==> src/rtl/seq_mult_pkg.sv <==
// Shared types and helpers for the sequential shift-add multiplier.
package seq_mult_pkg;

  localparam int DEF_N = 8;

  typedef enum logic [1:0] {
    IDLE = 2'd0,
    RUN  = 2'd1,
    DONE = 2'd2
  } state_t;

  function automatic int cnt_w(input int n);
    return $clog2(n + 1);
  endfunction

endpackage

==> src/rtl/seq_mult_ctrl.sv <==
// Multiplier sequencer: FSM, step counter and datapath strobes.
module seq_mult_ctrl
  import seq_mult_pkg::*;
#(
  parameter int N = DEF_N
) (
  input  logic clk,
  input  logic rst,
  input  logic start,
  output logic ready,
  output logic done,
  output logic load,
  output logic step,
  output logic finish
);

  localparam int CW = cnt_w(N);

  state_t          state;
  state_t          state_nx;
  logic [CW-1:0]   cnt;

  assign ready  = (state != RUN);
  assign done   = (state == DONE);
  assign load   = start & ready;
  assign step   = (state == RUN);
  assign finish = step && (cnt == CW'(N - 1));

  always_ff @(posedge clk or posedge rst) begin
    if (rst) begin
      state <= IDLE;
      cnt   <= '0;
    end else begin
      state <= state_nx;
      if (load)
        cnt <= '0;
      else if (step)
        cnt <= cnt + CW'(1);
    end
  end

  always_comb begin
    state_nx = state;
    unique case (state)
      IDLE:    if (start) state_nx = RUN;
      RUN:     if (finish) state_nx = DONE;
      DONE:    state_nx = start ? RUN : IDLE;
      default: state_nx = IDLE;
    endcase
  end

endmodule

==> src/rtl/seq_multiplier.sv <==
// Multi-cycle shift-add multiplier, signed/unsigned, with
// registered overflow flag for the calculator control.
module seq_multiplier
  import seq_mult_pkg::*;
#(
  parameter int N = DEF_N
) (
  input  logic           clk,
  input  logic           rst,
  input  logic           start,
  input  logic           signed_mode,
  input  logic [N-1:0]   in1,
  input  logic [N-1:0]   in2,
  output logic           ready,
  output logic           done,
  output logic [2*N-1:0] product,
  output logic           ovf
);

  logic load;
  logic step;
  logic finish;

  seq_mult_ctrl #(.N(N)) u_ctrl (
    .clk    (clk),
    .rst    (rst),
    .start  (start),
    .ready  (ready),
    .done   (done),
    .load   (load),
    .step   (step),
    .finish (finish)
  );

  logic [N-1:0]   mcand;
  logic [N-1:0]   mplier;
  logic [2*N:0]   acc;
  logic           neg;
  logic           smode;

  logic [N-1:0]   abs1;
  logic [N-1:0]   abs2;
  logic [N:0]     upper_sum;
  logic [2*N:0]   acc_nx;
  logic [2*N-1:0] mag;
  logic [2*N-1:0] res;
  logic           ovf_nx;

  // -2^(N-1) negates to itself, which read unsigned is the right magnitude
  always_comb begin
    abs1 = (signed_mode && in1[N-1]) ? ('0 - in1) : in1;
    abs2 = (signed_mode && in2[N-1]) ? ('0 - in2) : in2;
  end

  always_comb begin
    upper_sum = acc[2*N:N] + (mplier[0] ? {1'b0, mcand} : '0);
    acc_nx    = {1'b0, upper_sum, acc[N-1:1]};
    mag       = acc_nx[2*N-1:0];
    res       = neg ? ('0 - mag) : mag;
    if (smode)
      ovf_nx = ~((&res[2*N-1:N-1]) | ~(|res[2*N-1:N-1]));
    else
      ovf_nx = |res[2*N-1:N];
  end

  always_ff @(posedge clk or posedge rst) begin
    if (rst) begin
      mcand   <= '0;
      mplier  <= '0;
      acc     <= '0;
      neg     <= 1'b0;
      smode   <= 1'b0;
      product <= '0;
      ovf     <= 1'b0;
    end else if (load) begin
      mcand   <= abs1;
      mplier  <= abs2;
      acc     <= '0;
      neg     <= signed_mode & (in1[N-1] ^ in2[N-1]);
      smode   <= signed_mode;
      product <= '0;
    end else if (step) begin
      acc    <= acc_nx;
      mplier <= mplier >> 1;
      if (finish) begin
        product <= res;
        ovf     <= ovf_nx;
      end
    end
  end

endmodule

==> config.mk <==
export PLATFORM = ihp-sg13g2
export DESIGN_NAME = seq_multiplier
export DESIGN_NICKNAME = d
export VERILOG_FILES = /design/src/rtl/seq_mult_pkg.sv /design/src/rtl/seq_mult_ctrl.sv /design/src/rtl/seq_multiplier.sv
export SDC_FILE = /design/constraint.sdc
export NUM_CORES = 1
export LEC_CHECK = 0
export BUFFER_PORTS_ARGS = -buffer_cell sg13g2_buf_2
export CORE_MARGIN = 17
export CORE_UTILIZATION = 30
export CTS_CLUSTER_DIAMETER = 60
export CTS_CLUSTER_SIZE = 8
export DETAILED_ROUTE_END_ITERATION = 16
export GPL_TIMING_DRIVEN = 1
export SKIP_CTS_REPAIR_TIMING = 1
export SYNTH_ARGS = -nofsm -noshare
export SYNTH_HDL_FRONTEND = slang
export SYNTH_SLANG_ARGS = --single-unit
==> constraint.sdc <==
create_clock -name clk -period 2.2 [get_ports clk]
set_clock_uncertainty 0.15 [all_clocks]
set_input_delay 0.44 -clock clk [delete_from_list [all_inputs] [get_ports clk]]
set_output_delay 0.44 -clock clk [all_outputs]
set_load 0.05 [all_outputs]
# Yosys cells after proc, flatten, opt, wreduce, memory -nomap -nowiden
# Cells that the tools add are included.
[totals]
regBits = 58
out_inout_bits = 19
[classes]
n_reduce_logical = 12
eq_ne = 6
mux = 18
n_addsub = 5
bitwise = 7
[ops]
columns = ["op", "n"]
rows = [
  ["$mux 16", 4],
  ["$mux 8", 5],
  ["$mux 17", 2],
  ["$sub 1x16->16 const A", 1],
  ["$sub 1x8->8 const A", 2],
  ["$add 9x8->9", 1],
  ["$reduce_and 9->1", 1],
  ["$reduce_or 9->1", 1],
  ["$mux 4", 2],
  ["$reduce_or 8->1", 1],
  ["$pmux 2 s3", 1],
  ["$add 4x1->4 const B", 1],
  ["$eq 4x3->1 const B", 1],
  ["$mux 2", 2],
  ["$ne 2x2->1 const B", 2],
  ["$reduce_and 2->1", 2],
  ["$reduce_bool 2->1", 2],
  ["$logic_and 1x1->1", 3],
  ["$not 1->1", 3],
  ["$reduce_and 3->1", 1],
  ["$and 1x1->1", 2],
  ["$eq 2x1->1 const B", 1],
  ["$eq 2x2->1 const B", 1],
  ["$logic_not 2->1", 1],
  ["4 further kinds", 5],
]

# Longest topological paths before layout
# Gate-level depths: netlist of run 1.
[logic_depth]
depth_word = 9
mapped_depth = 14
depth_no_buf = 11

# Cells and area by module
# Synthesis of run 1 repeated with hierarchy kept, for this count alone.
[hier_totals]
cells_unflattened = 480
area_unflattened_um2 = 7054.0
[modules_own_cells]
columns = ["mod", "instances", "area_per_inst_um2", "cells_each", "seq_area_each_um2"]
rows = [
  ["seq_multiplier", 1, 6493.3, 450, 2449.4],
  ["seq_mult_ctrl", 1, 560.6, 30, 293.9],
]

# Worst setup path before layout of run 1
# No wires, ideal clock.
[synth_path]
path_type = "register to register"
from = "reg acc[8]"
to = "reg ovf"
stages_incl_launch_ff = 14
n_path_buf = 2
t_arrival_ns = 1.708
setup_time_ns = 0.132
setup_slack_ns = 0.209
t_required_ns = 1.918
synth_period_minus_slack_ns = 1.991
cell_sequence = "dfrbpq_1 > buf_16 > a21o_1 > a21o_1 > a221oi_1 > or2_1 > buf_4 > xnor2_1 > nand2_2 > xnor2_1 > xnor2_1 > nor4_1 > and4_1 > a221oi_1"
[synth_between]
elab_chain_len = 8
word_cells_on_any_way = 10
classes_between = "add/sub: 2; mux: 2; bitwise: 3; reduce/logical: 3"
[synth_rtl]
columns = ["item", "line", "source"]
rows = [
  ["start: declaration", "seq_multiplier.sv:37", "logic [2*N:0] acc;"],
  ["start signal: assignment", "seq_multiplier.sv:83", "acc <= acc_nx;"],
  ["$add 9x8->9 (*)", "seq_multiplier.sv:56", "upper_sum = acc[2*N:N] + (mplier[0] ? {1'b0, mcand} : '0);"],
  ["$sub 1x16->16", "seq_multiplier.sv:59", "res = neg ? ('0 - mag) : mag;"],
  ["$mux 16 (*)", "seq_multiplier.sv:59", ""],
  ["$reduce_or 9->1", "seq_multiplier.sv:61", "ovf_nx = ~((&res[2*N-1:N-1]) | ~(|res[2*N-1:N-1]));"],
  ["$not 1->1", "seq_multiplier.sv:61", ""],
  ["$or 1x1->1", "seq_multiplier.sv:61", ""],
  ["$not 1->1", "seq_multiplier.sv:61", ""],
  ["$mux 1 (*)", "seq_multiplier.sv:60", "if (smode)"],
  ["end signal: assignment", "seq_multiplier.sv:87", "ovf <= ovf_nx;"],
  ["end: declaration", "seq_multiplier.sv:17", "output logic ovf"],
]
# Mark *: on every way between the ends. The rest lies on a longest branch, timed or not.
# A chain may end at the register's enable or synchronous reset.

# Worst setup path after layout of run 1
# Ends and elaborated chain as after synthesis.

==> impl_results.md, run 1 <==
* Routed Antenna Nets at 0
* Total gr overflow at 0
* Synthesized area per cell at 14.9 µm²
* Core area at 0.0213 mm²
* Maximum clock rate at 483 MHz
* Min cycle time layout at 2.07 ns
* Total Neg Setup Slack at 0 ns
* Fraction of layout cells with a size suffix above 1 at 13.9%
* Multi-input gate area at 0.00335 mm²
* NetSw at 0.00156 W
* P_leak at 911 nW
* Area Overhead vs Synth at 7.36%
* Sequential Power Share at 48.2%
* Post-Syn Area at 0.00666 mm²
* Design area at 0.00715 mm²
* Synth area leaders: dfrbpq_1 (41%), o21ai_1 (9.4%), xnor2_1 (7.4%)
* Inserted Diodes at 0
* # rows at 38
* Unrepaired setup endpoints after global routing: no
* Worst-path clk slew at 0.03 ns
* Share of the synthesized area in the top cell type at 41.2%
* Outcome: completed
* Vias in the first global route at 3,251
* Startpoint types: flip-flop
* CP Data Arrival Time at 1.97 ns
* Final Wtd Congestion at 0.493
* Register Area at 0.00274 mm²
* First-pass GRT wire length at 19.4 mm
* Full die area at 0.0335 mm²
* Synth warn at 1
* H-tree depth at 3
* Peak supply drop at 5.86 mV
* Worst-margin pin slew at 0.276 ns
* Total GRT Usage at 4.88%
* Num CTS Buffers at 9
* Slowest stage delay, CP at 0.22 ns
* Final setup violation count at 0
* Die Span X at 183 µm
* Pint at 0.00290 W
* Post-synthesis register bit count at 56
* Clock Power Share at 11.9%
* Max-cap violations at 0
* DR pass1 iterations at 4
* Crit. End Element: flip-flop
* Clk buf depth at 2
* DRC errors left at 0
* CTS tree: done
* CP Data Required Time at 2.10 ns
* Logic pwr share at 39.9%
* Sw Ratio at 34.9%
* Initial antenna violation count at 0
* Main synth FF type: dfrbpq_1
* Pin count of the biggest net entering global routing at 9
* Synth Instances at 448
* P per Cell Area at 624 mW/mm²
* Most common cell on crit path: xnor2_1
* Via density at 6.19
* Port bufs at 38
* Largest fanout on the critical path at 6
* Register area share after synthesis at 41.2%
* Fill count at 1,420
* Syn_nets at 468
* Area leader, netlist: dfrbpq_1
* Root buf cell: buf_8
* Worst-Skew Late Latency at 0.18 ns
* Via count at 3,118
* Tap cells at 0
* Die Ht at 183 µm
* Net count, final at 526
* Crit-path cells: a21o_1, a21o_1, a221oi_1, or2_2, xnor2_1, nand2_2, xnor2_1, xnor2_1, nor4_1, and4_1, a221oi_1
* Hold Crit Class: reg -> reg
* Final Hold Vio Count at 0
* 1st-iter DRT viols at 109
* Final Max Tran Viols at 0
* Worst path slowest cell: dfrbpq_1
* Slew margin rel. at 89.0%
* # IOs at 39
* Starting density of the core at 31.2%
* Setup CP Type: reg -> reg
* Max-fanout violation count at 0
* Clock Sinks at 56
* Drt total wl at 11.6 mm
* Distinct cells, synth at 38
* Post-DP HPWL at 9.32 mm
* Routed wire per std cell at 22.9 µm
* Tcrit/Tclk final at 94.0%
* Area after DPL at 0.00690 mm²
## registers in the layout, summed over array words and instances (netlist names)
register	cells
product	16
neg	1
u_ctrl.state	2
u_ctrl.cnt	4
mcand	8
smode	1
acc	15
ovf	1
mplier	8
## metrics by stage
stage	util, %	cells	power (W)	setup WS, ns	hold WS (ns)
detailed placement	32.4	491	0.00393	0.0993	0.126
CTS	33.4	500	0.00447	0.0975	0.139
global route	33.5	504	0.00477	0.00859	0.150
global placement	32.4	491	0.00388	0.137	0.124
floorplan	-	448	0.00357	0.209	0.111
finish	33.5	504	0.00446	0.132	0.134
## cells in the final DEF, fill, tap and decap left out, types with 4 or more instances in the layout
cell      instances
xor2_1            9
nand2_1          53
nand2b_1          8
buf_8             9
nor2_1           23
nand3_1          28
buf_1            38
nand4_1           5
and2_1            8
a221oi_1          5
inv_1            26
nor2b_1           8
nand3b_1         12
a21o_1            8
buf_2            43
dfrbpq_1         56
nor4_1            4
a21oi_1          15
o21ai_1          69
xnor2_1          34
nor3_1            9
## power by group through the flow
stage	logic, W	registers [W]	clock network (W)
2_1_floorplan	0.00129	0.00228	0
3_3_place_gp	0.00172	0.00216	0
3_5_place_dp	0.00176	0.00217	0
4_1_cts	0.00176	0.00216	0.000546
5_1_grt	0.00200	0.00220	0.000576
6_report	0.00178	0.00215	0.000531
## worst paths after layout
| kind | end | cells after the start | from | slack [ns] |
|---|---|---|---|---|
| max | ovf | 11 | acc[8] | 0.13 |
| min | mplier[6] | 2 | mplier[7] | 0.13 |
| max reg2reg | ovf | 11 | acc[8] | 0.13 |
| min reg2reg | mplier[6] | 2 | mplier[7] | 0.13 |
| max in group asynchronous | acc[10] | 4 | rst | 0.99 |
| min in group asynchronous | acc[1] | 2 | rst | 0.46 |
## cell usage after synthesis (3+ instances only)
| cell | number |
|---|---|
| o21ai_1 | 69 |
| dfrbpq_1 | 56 |
| nand2_1 | 53 |
| xnor2_1 | 34 |
| nand3_1 | 28 |
| inv_1 | 26 |
| buf_1 | 24 |
| nor2_1 | 23 |
| a21oi_1 | 15 |
| nand3b_1 | 12 |
| nor3_1 | 9 |
| xor2_1 | 9 |
| a21o_1 | 8 |
| and2_1 | 8 |
| nand2b_1 | 8 |
| nor2b_1 | 8 |
| buf_4 | 7 |
| a221oi_1 | 5 |
| nand4_1 | 5 |
| nor4_1 | 4 |
| or2_1 | 4 |
| a21oi_2 | 3 |
| a22oi_1 | 3 |
| inv_4 | 3 |
| mux2_1 | 3 |
| nor3_2 | 3 |
## layer usage
| layer | vias to the layer above | wire (µm) | part of all wire, % | track usage [%] |
|---|---|---|---|---|
| Metal3 | 62 | 5220 | 45 | 8.06 |
| Metal1 | 1673 | - | - | - |
| Metal4 | 0 | 318 | 2.8 | 0 |
| Metal2 | 1383 | 6010 | 52 | 11.9 |
| Metal5 | - | 0 | 0 | 0 |
## layout make-up
type / count / share of cell area (%)
timing repair buffer: 81 / 9.32
clock buffer: 9 / 2.97
inverter: 29 / 2.44
sequential: 56 / 38.4
multi-input combinational: 329 / 46.9
## critical path: cells and delay by family, from the launching register on
| kind | cells | cell delay, ns |
|---|---|---|
| AND/OR/NAND/NOR | 4 | 0.63 |
| flip-flops | 1 | 0.22 |
| AO/OA/AOI/OAI | 4 | 0.57 |
| XOR/XNOR | 3 | 0.39 |
## logic make-up after synthesis
kind of cell	Yosys count	synth area share (%)
compound gates	104	15.4
flops	56	41.2
xor+xnor	43	9.38
simple gates	179	24.7
buf+inv	63	8.48
mux	3	0.818
Note: power is estimated with default switching activity, not from simulation.
==> run 2: changes to the inputs <==
- CORE_UTILIZATION: 30 -> 60
- HOLD_SLACK_MARGIN: unset -> 0.03
- PLACE_DENSITY: unset -> 0.82
==> run 2 against run 1 <==
Clock power is 33% lower. Power fell by 4.6%. Highest routed layer is now Metal5. Critical path depth stayed put. Global-route usage up 2.7 points. Setup slack lost 0.049 ns. Critical path type unchanged. Sequential share of layout area grew 0.59 points. Routed wire length is 8.1% lower. Cell count is 0.60% lower.
==> impl_results.md, run 2 (same netlist as run 1, synthesis figures left out) <==
* Crit. End Element: flip-flop (unchanged)
* Full die area at 0.0194 mm² (was 0.0335 mm²)
* Die Ht at 139 µm (was 183 µm)
* Root buf cell: buf_4 (was buf_8)
* Top reg by flops: product (unchanged)
* Core area at 0.0107 mm² (was 0.0213 mm²)
* # rows at 27 (was 38)
* Startpoint types: flip-flop (unchanged)
* Max-fanout violation count at 0 (unchanged)
* Largest registers in the final layout: product: 16 flops, acc: 15 flops (unchanged)
* Register-to-Register Path Depth at 11 (unchanged)
* DRC errors left at 0 (unchanged)
* Multi-input gate area at 0.00335 mm² (unchanged)
* Inserted Diodes at 0 (unchanged)
* Fill count at 556 (was 1,420)
* H-tree depth at 3 (unchanged)
* Max FFs per register at 16 (unchanged)
* CP Data Required Time at 2.15 ns (was 2.10 ns)
* Commonest non-fill, non-tap cell in the layout: o21ai_1 (unchanged)
* Final setup violation count at 0 (unchanged)
* Worst-Skew Late Latency at 0.23 ns (was 0.18 ns)
* Vias in the first global route at 3,116 (was 3,251)
* Initial antenna violation count at 0 (unchanged)
* Num CTS Buffers at 9 (unchanged)
* Register Area at 0.00274 mm² (unchanged)
* Net count, final at 523 (was 526)
* Most frequent cells in the layout: o21ai_1 (69), dfrbpq_1 (56), nand2_1 (53) (unchanged)
* Placed Cells at 489 (was 491)
* # IOs at 39 (unchanged)
* Hold Path End: mplier[2] (was mplier[6])
* Post-DP HPWL at 8.40 mm (was 9.32 mm)
* Routed Antenna Nets at 0 (unchanged)
* 1st-iter DRT viols at 228 (was 109)
* DR pass1 iterations at 4 (unchanged)
* Pre-CTS setup slack at 0.108 ns (was 0.0993 ns)
* Worst-margin pin slew at 0.356 ns (was 0.276 ns)
* Final non-filler cell total at 501 (was 504)
* Clk buf depth at 2 (unchanged)
* Port bufs at 38 (unchanged)
* Max-cap violations at 0 (unchanged)
* CP Data Arrival Time at 2.07 ns (was 1.97 ns)
* Metal3 wire len at 4.86 mm (was 5.22 mm)
* CTS tree: done (unchanged)
* Outcome: completed (unchanged)
* Hold Path Origin: mplier[3] (was mplier[7])
* Die Span X at 139 µm (was 183 µm)
* Reg2Reg Setup Slack at 0.08 ns (was 0.13 ns)
* Total Neg Setup Slack at 0 ns (unchanged)
* Total gr overflow at 0 (unchanged)
* P_leak at 259 nW (was 911 nW)
* Min cycle time layout at 2.12 ns (was 2.07 ns)
* Fraction of layout cells with a size suffix above 1 at 13.4% (was 13.9%)
* Peak supply drop at 9.39 mV (was 5.86 mV)
* Hold Crit Class: reg -> reg (unchanged)
* Tap cells at 0 (unchanged)
* Via density at 6.18 (was 6.19)
* Final Wtd Congestion at 0.539 (was 0.493)
* Drt total wl at 10.6 mm (was 11.6 mm)
* PnR worst setup slack at 0.0826 ns (was 0.132 ns)
* Via count at 3,098 (was 3,118)
* P per Cell Area at 605 mW/mm² (was 624 mW/mm²)
* Maximum clock rate at 472 MHz (was 483 MHz)
* DRT Metal2 WL at 5.45 mm (was 6.01 mm)
* Area Overhead vs Synth at 5.73% (was 7.36%)
* R2r startpoint: acc[8] (unchanged)
* Metal4 wire length at 282 µm (was 318 µm)
* Pin count of the biggest net entering global routing at 9 (unchanged)
* Total GRT Usage at 7.57% (was 4.88%)
* Starting density of the core at 62.3% (was 31.2%)
* Slew margin rel. at 85.8% (was 89.0%)
* WHS Path Cells at 2 (unchanged)
* Worst R2R End: ovf (unchanged)
* Worst-path clk slew at 0.05 ns (was 0.03 ns)
* Final Hold Vio Count at 0 (unchanged)
* Final Max Tran Viols at 0 (unchanged)
* Setup CP Type: reg -> reg (unchanged)
* Tcrit/Tclk final at 96.2% (was 94.0%)
* Largest fanout on the critical path at 6 (unchanged)
* First-pass GRT wire length at 17.6 mm (was 19.4 mm)
* Clock Sinks at 56 (unchanged)
* Routed wire per std cell at 21.2 µm (was 22.9 µm)
==> run 2: cell types whose count changed in the layout (fill, tap and decap cells not counted) <==
cell / delta
buf_4: +9
buf_8: -9
buf_2: -3
==> run 2: cell type report <==
class	count	share of cell area (%)
clock buffer	9	1.86
inverter	29	2.48
multi-input combinational	329	47.6
sequential	56	39.0
timing repair buffer	78	9.08
==> run 2: per-stage QoR <==
step           utilization [%]  power, W  hold WS, ns  area [µm²]
6_report                  65.9   0.00426        0.138        7040
5_1_grt                   65.9   0.00452        0.158        7040
4_1_cts                   65.7   0.00424        0.141        7010
3_5_place_dp              64.4   0.00389        0.126        6880
3_3_place_gp              64.4   0.00383        0.121        6880
2_1_floorplan                -   0.00357        0.111        6660
==> run 2: worst max-delay path, stage by stage, from the launching register on <==
cell and delay [ns]:
dfrbpq_1 0.24, a21o_1 0.16, a21o_1 0.15, a221oi_1 0.22
or2_2 0.19, xnor2_1 0.11, nand2_2 0.08, xnor2_1 0.13
xnor2_1 0.15, nor4_1 0.17, and4_1 0.19, a221oi_1 0.04
==> run 2: power breakdown <==
part / total [W] / switching, W / internal (W)
sequential: 0.00215 / 0.000216 / 0.00193
clock: 0.000356 / 0.000204 / 0.000151
combinational: 0.00175 / 0.00110 / 0.000652
total: 0.00426 / 0.00152 / 0.00274
==> run 2: worst max path at each step <==
stage | from | to | slack [ns] | cells after the start
after detailed placement | acc[8] | ovf | 0.11 | 11
final | acc[8] | ovf | 0.08 | 11
after floorplan | acc[8] | ovf | 0.21 | 13
after CTS | acc[8] | ovf | 0.09 | 11
after global routing | acc[8] | ovf | -0.05 | 11
after global placement | acc[8] | ovf | 0.18 | 11
==> run 2: per-layer routing <==
layer,up-vias,share of wire [%],track usage (%)
Metal4,3,2.7,0
Metal1,1662,-,-
Metal5,-,0.26,0
Metal3,57,46,12.4
Metal2,1376,51,18.6
==> run 3: changes to the inputs <==
- REMOVE_ABC_BUFFERS: unset -> 1
==> run 3 against run 2 <==
Power rose by 0.40%. Cell count is 1.2% higher. Non-clock buffer count is 6 higher. Via count rose by 2.3%. Routed wire length rose by 2.1%. Die area unchanged. First-iteration DRC count is 5.3% lower. Flip-flop and latch count did not move.
==> impl_results.md, run 3 (same netlist as run 1, synthesis figures left out) <==
* Outcome: completed (unchanged)
* First-pass GRT wire length at 17.8 mm (was 17.6 mm)
* CP Data Arrival Time at 2.01 ns (was 2.07 ns)
* DRC errors left at 0 (unchanged)
* Die Span X at 139 µm (unchanged)
* Full die area at 0.0194 mm² (unchanged)
* Startpoint types: flip-flop (unchanged)
* Routed Antenna Nets at 0 (unchanged)
* Most frequent cells in the layout: o21ai_1 (69), dfrbpq_1 (56), nand2_1 (53) (unchanged)
* Worst-path clk slew at 0.05 ns (about the same)
* Inserted Diodes at 0 (unchanged)
* Register-to-Register Path Depth at 12 (was 11)
* Worst path slowest cell: dfrbpq_1 (unchanged)
* DR pass1 iterations at 4 (unchanged)
* Sequential Power Share at 50.3% (was 50.4%)
* H-tree depth at 3 (unchanged)
* Clock Power Share at 8.2% (was 8.4%)
* Total GRT Usage at 7.68% (was 7.57%)
* Largest registers in the final layout: product: 16 flops, acc: 15 flops (unchanged)
* Die Ht at 139 µm (unchanged)
* 1st-iter DRT viols at 216 (was 228)
* Pint at 0.00275 W (was 0.00274 W)
* Routed wire per std cell at 21.4 µm (was 21.2 µm)
* Max-cap violations at 0 (unchanged)
* Unrepaired setup endpoints after global routing: no
* Worst-Skew Late Latency at 0.23 ns (about the same)
* Max-fanout violation count at 0 (unchanged)
* Max FFs per register at 16 (unchanged)
* # rows at 27 (unchanged)
* Tap cells at 0 (unchanged)
* Maximum clock rate at 484 MHz (was 472 MHz)
* Via density at 6.25 (was 6.18)
* # IOs at 39 (unchanged)
* Final Wtd Congestion at 0.496 (was 0.539)
* Metal3 wire len at 4.63 mm (was 4.86 mm)
* Metal4 wire length at 357 µm (was 282 µm)
* Largest fanout on the critical path at 6 (unchanged)
* Pin count of the biggest net entering global routing at 9 (unchanged)
* Port bufs at 38 (unchanged)
* Root buf cell: buf_4 (unchanged)
* Final setup violation count at 0 (unchanged)
* Fraction of layout cells with a size suffix above 1 at 13.0% (was 13.4%)
* Crit. End Element: flip-flop (unchanged)
* Commonest non-fill, non-tap cell in the layout: o21ai_1 (unchanged)
* Net count, final at 529 (was 523)
* Peak supply drop at 7.60 mV (was 9.39 mV)
* Post-DP HPWL at 8.49 mm (was 8.40 mm)
* P_leak at 258 nW (was 259 nW)
* Fill count at 549 (was 556)
* Min cycle time layout at 2.06 ns (was 2.12 ns)
* NetSw at 0.00152 W (about the same)
* Placed Cells at 490 (was 489)
* Hold Crit Class: reg -> reg (unchanged)
* Sw Ratio at 35.7% (about the same)
* Vias in the first global route at 3,060 (was 3,116)
* Crit-path cells: a21o_1, a21o_1, a221oi_1, or2_2, buf_1, o21ai_1, xnor2_1, nand2_1, xnor2_1, xor2_1, and4_1, a221oi_1 (was a21o_1, a21o_1, a221oi_1, or2_2, xnor2_1, nand2_2, xnor2_1, xnor2_1, nor4_1, and4_1, a221oi_1)
* PnR worst setup slack at 0.136 ns (was 0.0826 ns)
* Total gr overflow at 0 (unchanged)
* Slew margin rel. at 89.7% (was 85.8%)
* Core area at 0.0107 mm² (unchanged)
* CP Data Required Time at 2.14 ns (was 2.15 ns)
* Final non-filler cell total at 507 (was 501)
* Area Overhead vs Synth at 6.35% (was 5.73%)
* Via count at 3,168 (was 3,098)
* Num CTS Buffers at 9 (unchanged)
* Final Max Tran Viols at 0 (unchanged)
* Initial antenna violation count at 0 (unchanged)
* Logic pwr share at 41.5% (was 41.2%)
* CTS tree: done (unchanged)
* Pre-CTS setup slack at 0.0754 ns (was 0.108 ns)
* Worst-margin pin slew at 0.257 ns (was 0.356 ns)
* Drt total wl at 10.8 mm (was 10.6 mm)
* Slowest stage delay, CP at 0.25 ns (was 0.24 ns)
* Tcrit/Tclk final at 93.8% (was 96.2%)
* Clk buf depth at 2 (unchanged)
* Top reg by flops: product (unchanged)
* Starting density of the core at 62.3% (unchanged)
* Final Hold Vio Count at 0 (unchanged)
* P per Cell Area at 604 mW/mm² (was 605 mW/mm²)
* Clock Sinks at 56 (unchanged)
* DRT Metal2 WL at 5.83 mm (was 5.45 mm)
* WHS Path Cells at 2 (unchanged)
* Final Core Density at 66.3% (was 65.9%)
* Setup CP Type: reg -> reg (unchanged)
==> run 3: changes by cell type in the layout (fill, tap and decap cells not counted), sizes merged <==
cell,delta
buf,+6
==> run 3: power groups by stage <==
stage | Clock [W] | Combinational [W] | Sequential (W)
after CTS | 0.000362 | 0.00173 | 0.00215
final | 0.000349 | 0.00177 | 0.00215
after detailed placement | 0 | 0.00172 | 0.00217
after floorplan | 0 | 0.00109 | 0.00234
after global routing | 0.000402 | 0.00196 | 0.00219
after global placement | 0 | 0.00167 | 0.00216
==> run 3: path summary, 6_finish.rpt <==
path	from	endpoint	slack (ns)
worst min-delay path	mcand[7]	mcand[7]	0.14
min in group asynchronous	rst	acc[2]	0.41
worst min register to register	mcand[7]	mcand[7]	0.14
max in group asynchronous	rst	mcand[3]	1.00
worst max register to register	acc[8]	ovf	0.14
worst max-delay path	acc[8]	ovf	0.14
==> run 3: cell type report <==
type / count / area [µm²] / area share, %
Sequential cell: 56 / 2740 / 38.8
Clock buffer: 9 / 131 / 1.85
Multi-Input combinational cell: 329 / 3350 / 47.3
Timing Repair Buffer: 84 / 680 / 9.61
Inverter: 29 / 174 / 2.46
==> run 3: layer usage <==
layer | track usage [%] | share of wire (%) | up-vias
Metal1 | - | - | 1677
Metal3 | 11.7 | 43 | 71
Metal5 | 0 | 0.19 | -
Metal4 | 0 | 3.3 | 2
Metal2 | 20.0 | 54 | 1418
==> run 3: critical path, delay by kind of cell (launching register included) <==
family	cells	cell delay, ns
AO/OA/AOI/OAI	5	0.56
XOR/XNOR	3	0.44
buffers and inverters	1	0.08
flip-flops	1	0.25
AND/OR/NAND/NOR	3	0.45
==> run 3: per-stage QoR <==
| stage | hold slack (ns) | cell area, µm² | power, W | setup TNS (ns) |
|---|---|---|---|---|
| floorplan | 0.111 | 6270 | 0.00343 | -8.68 |
| global placement | 0.120 | 6890 | 0.00383 | 0 |
| detailed placement | 0.123 | 6890 | 0.00389 | 0 |
| CTS | 0.143 | 7020 | 0.00424 | 0 |
| global route | 0.152 | 7080 | 0.00455 | 0 |
| finish | 0.137 | 7080 | 0.00427 | 0 |
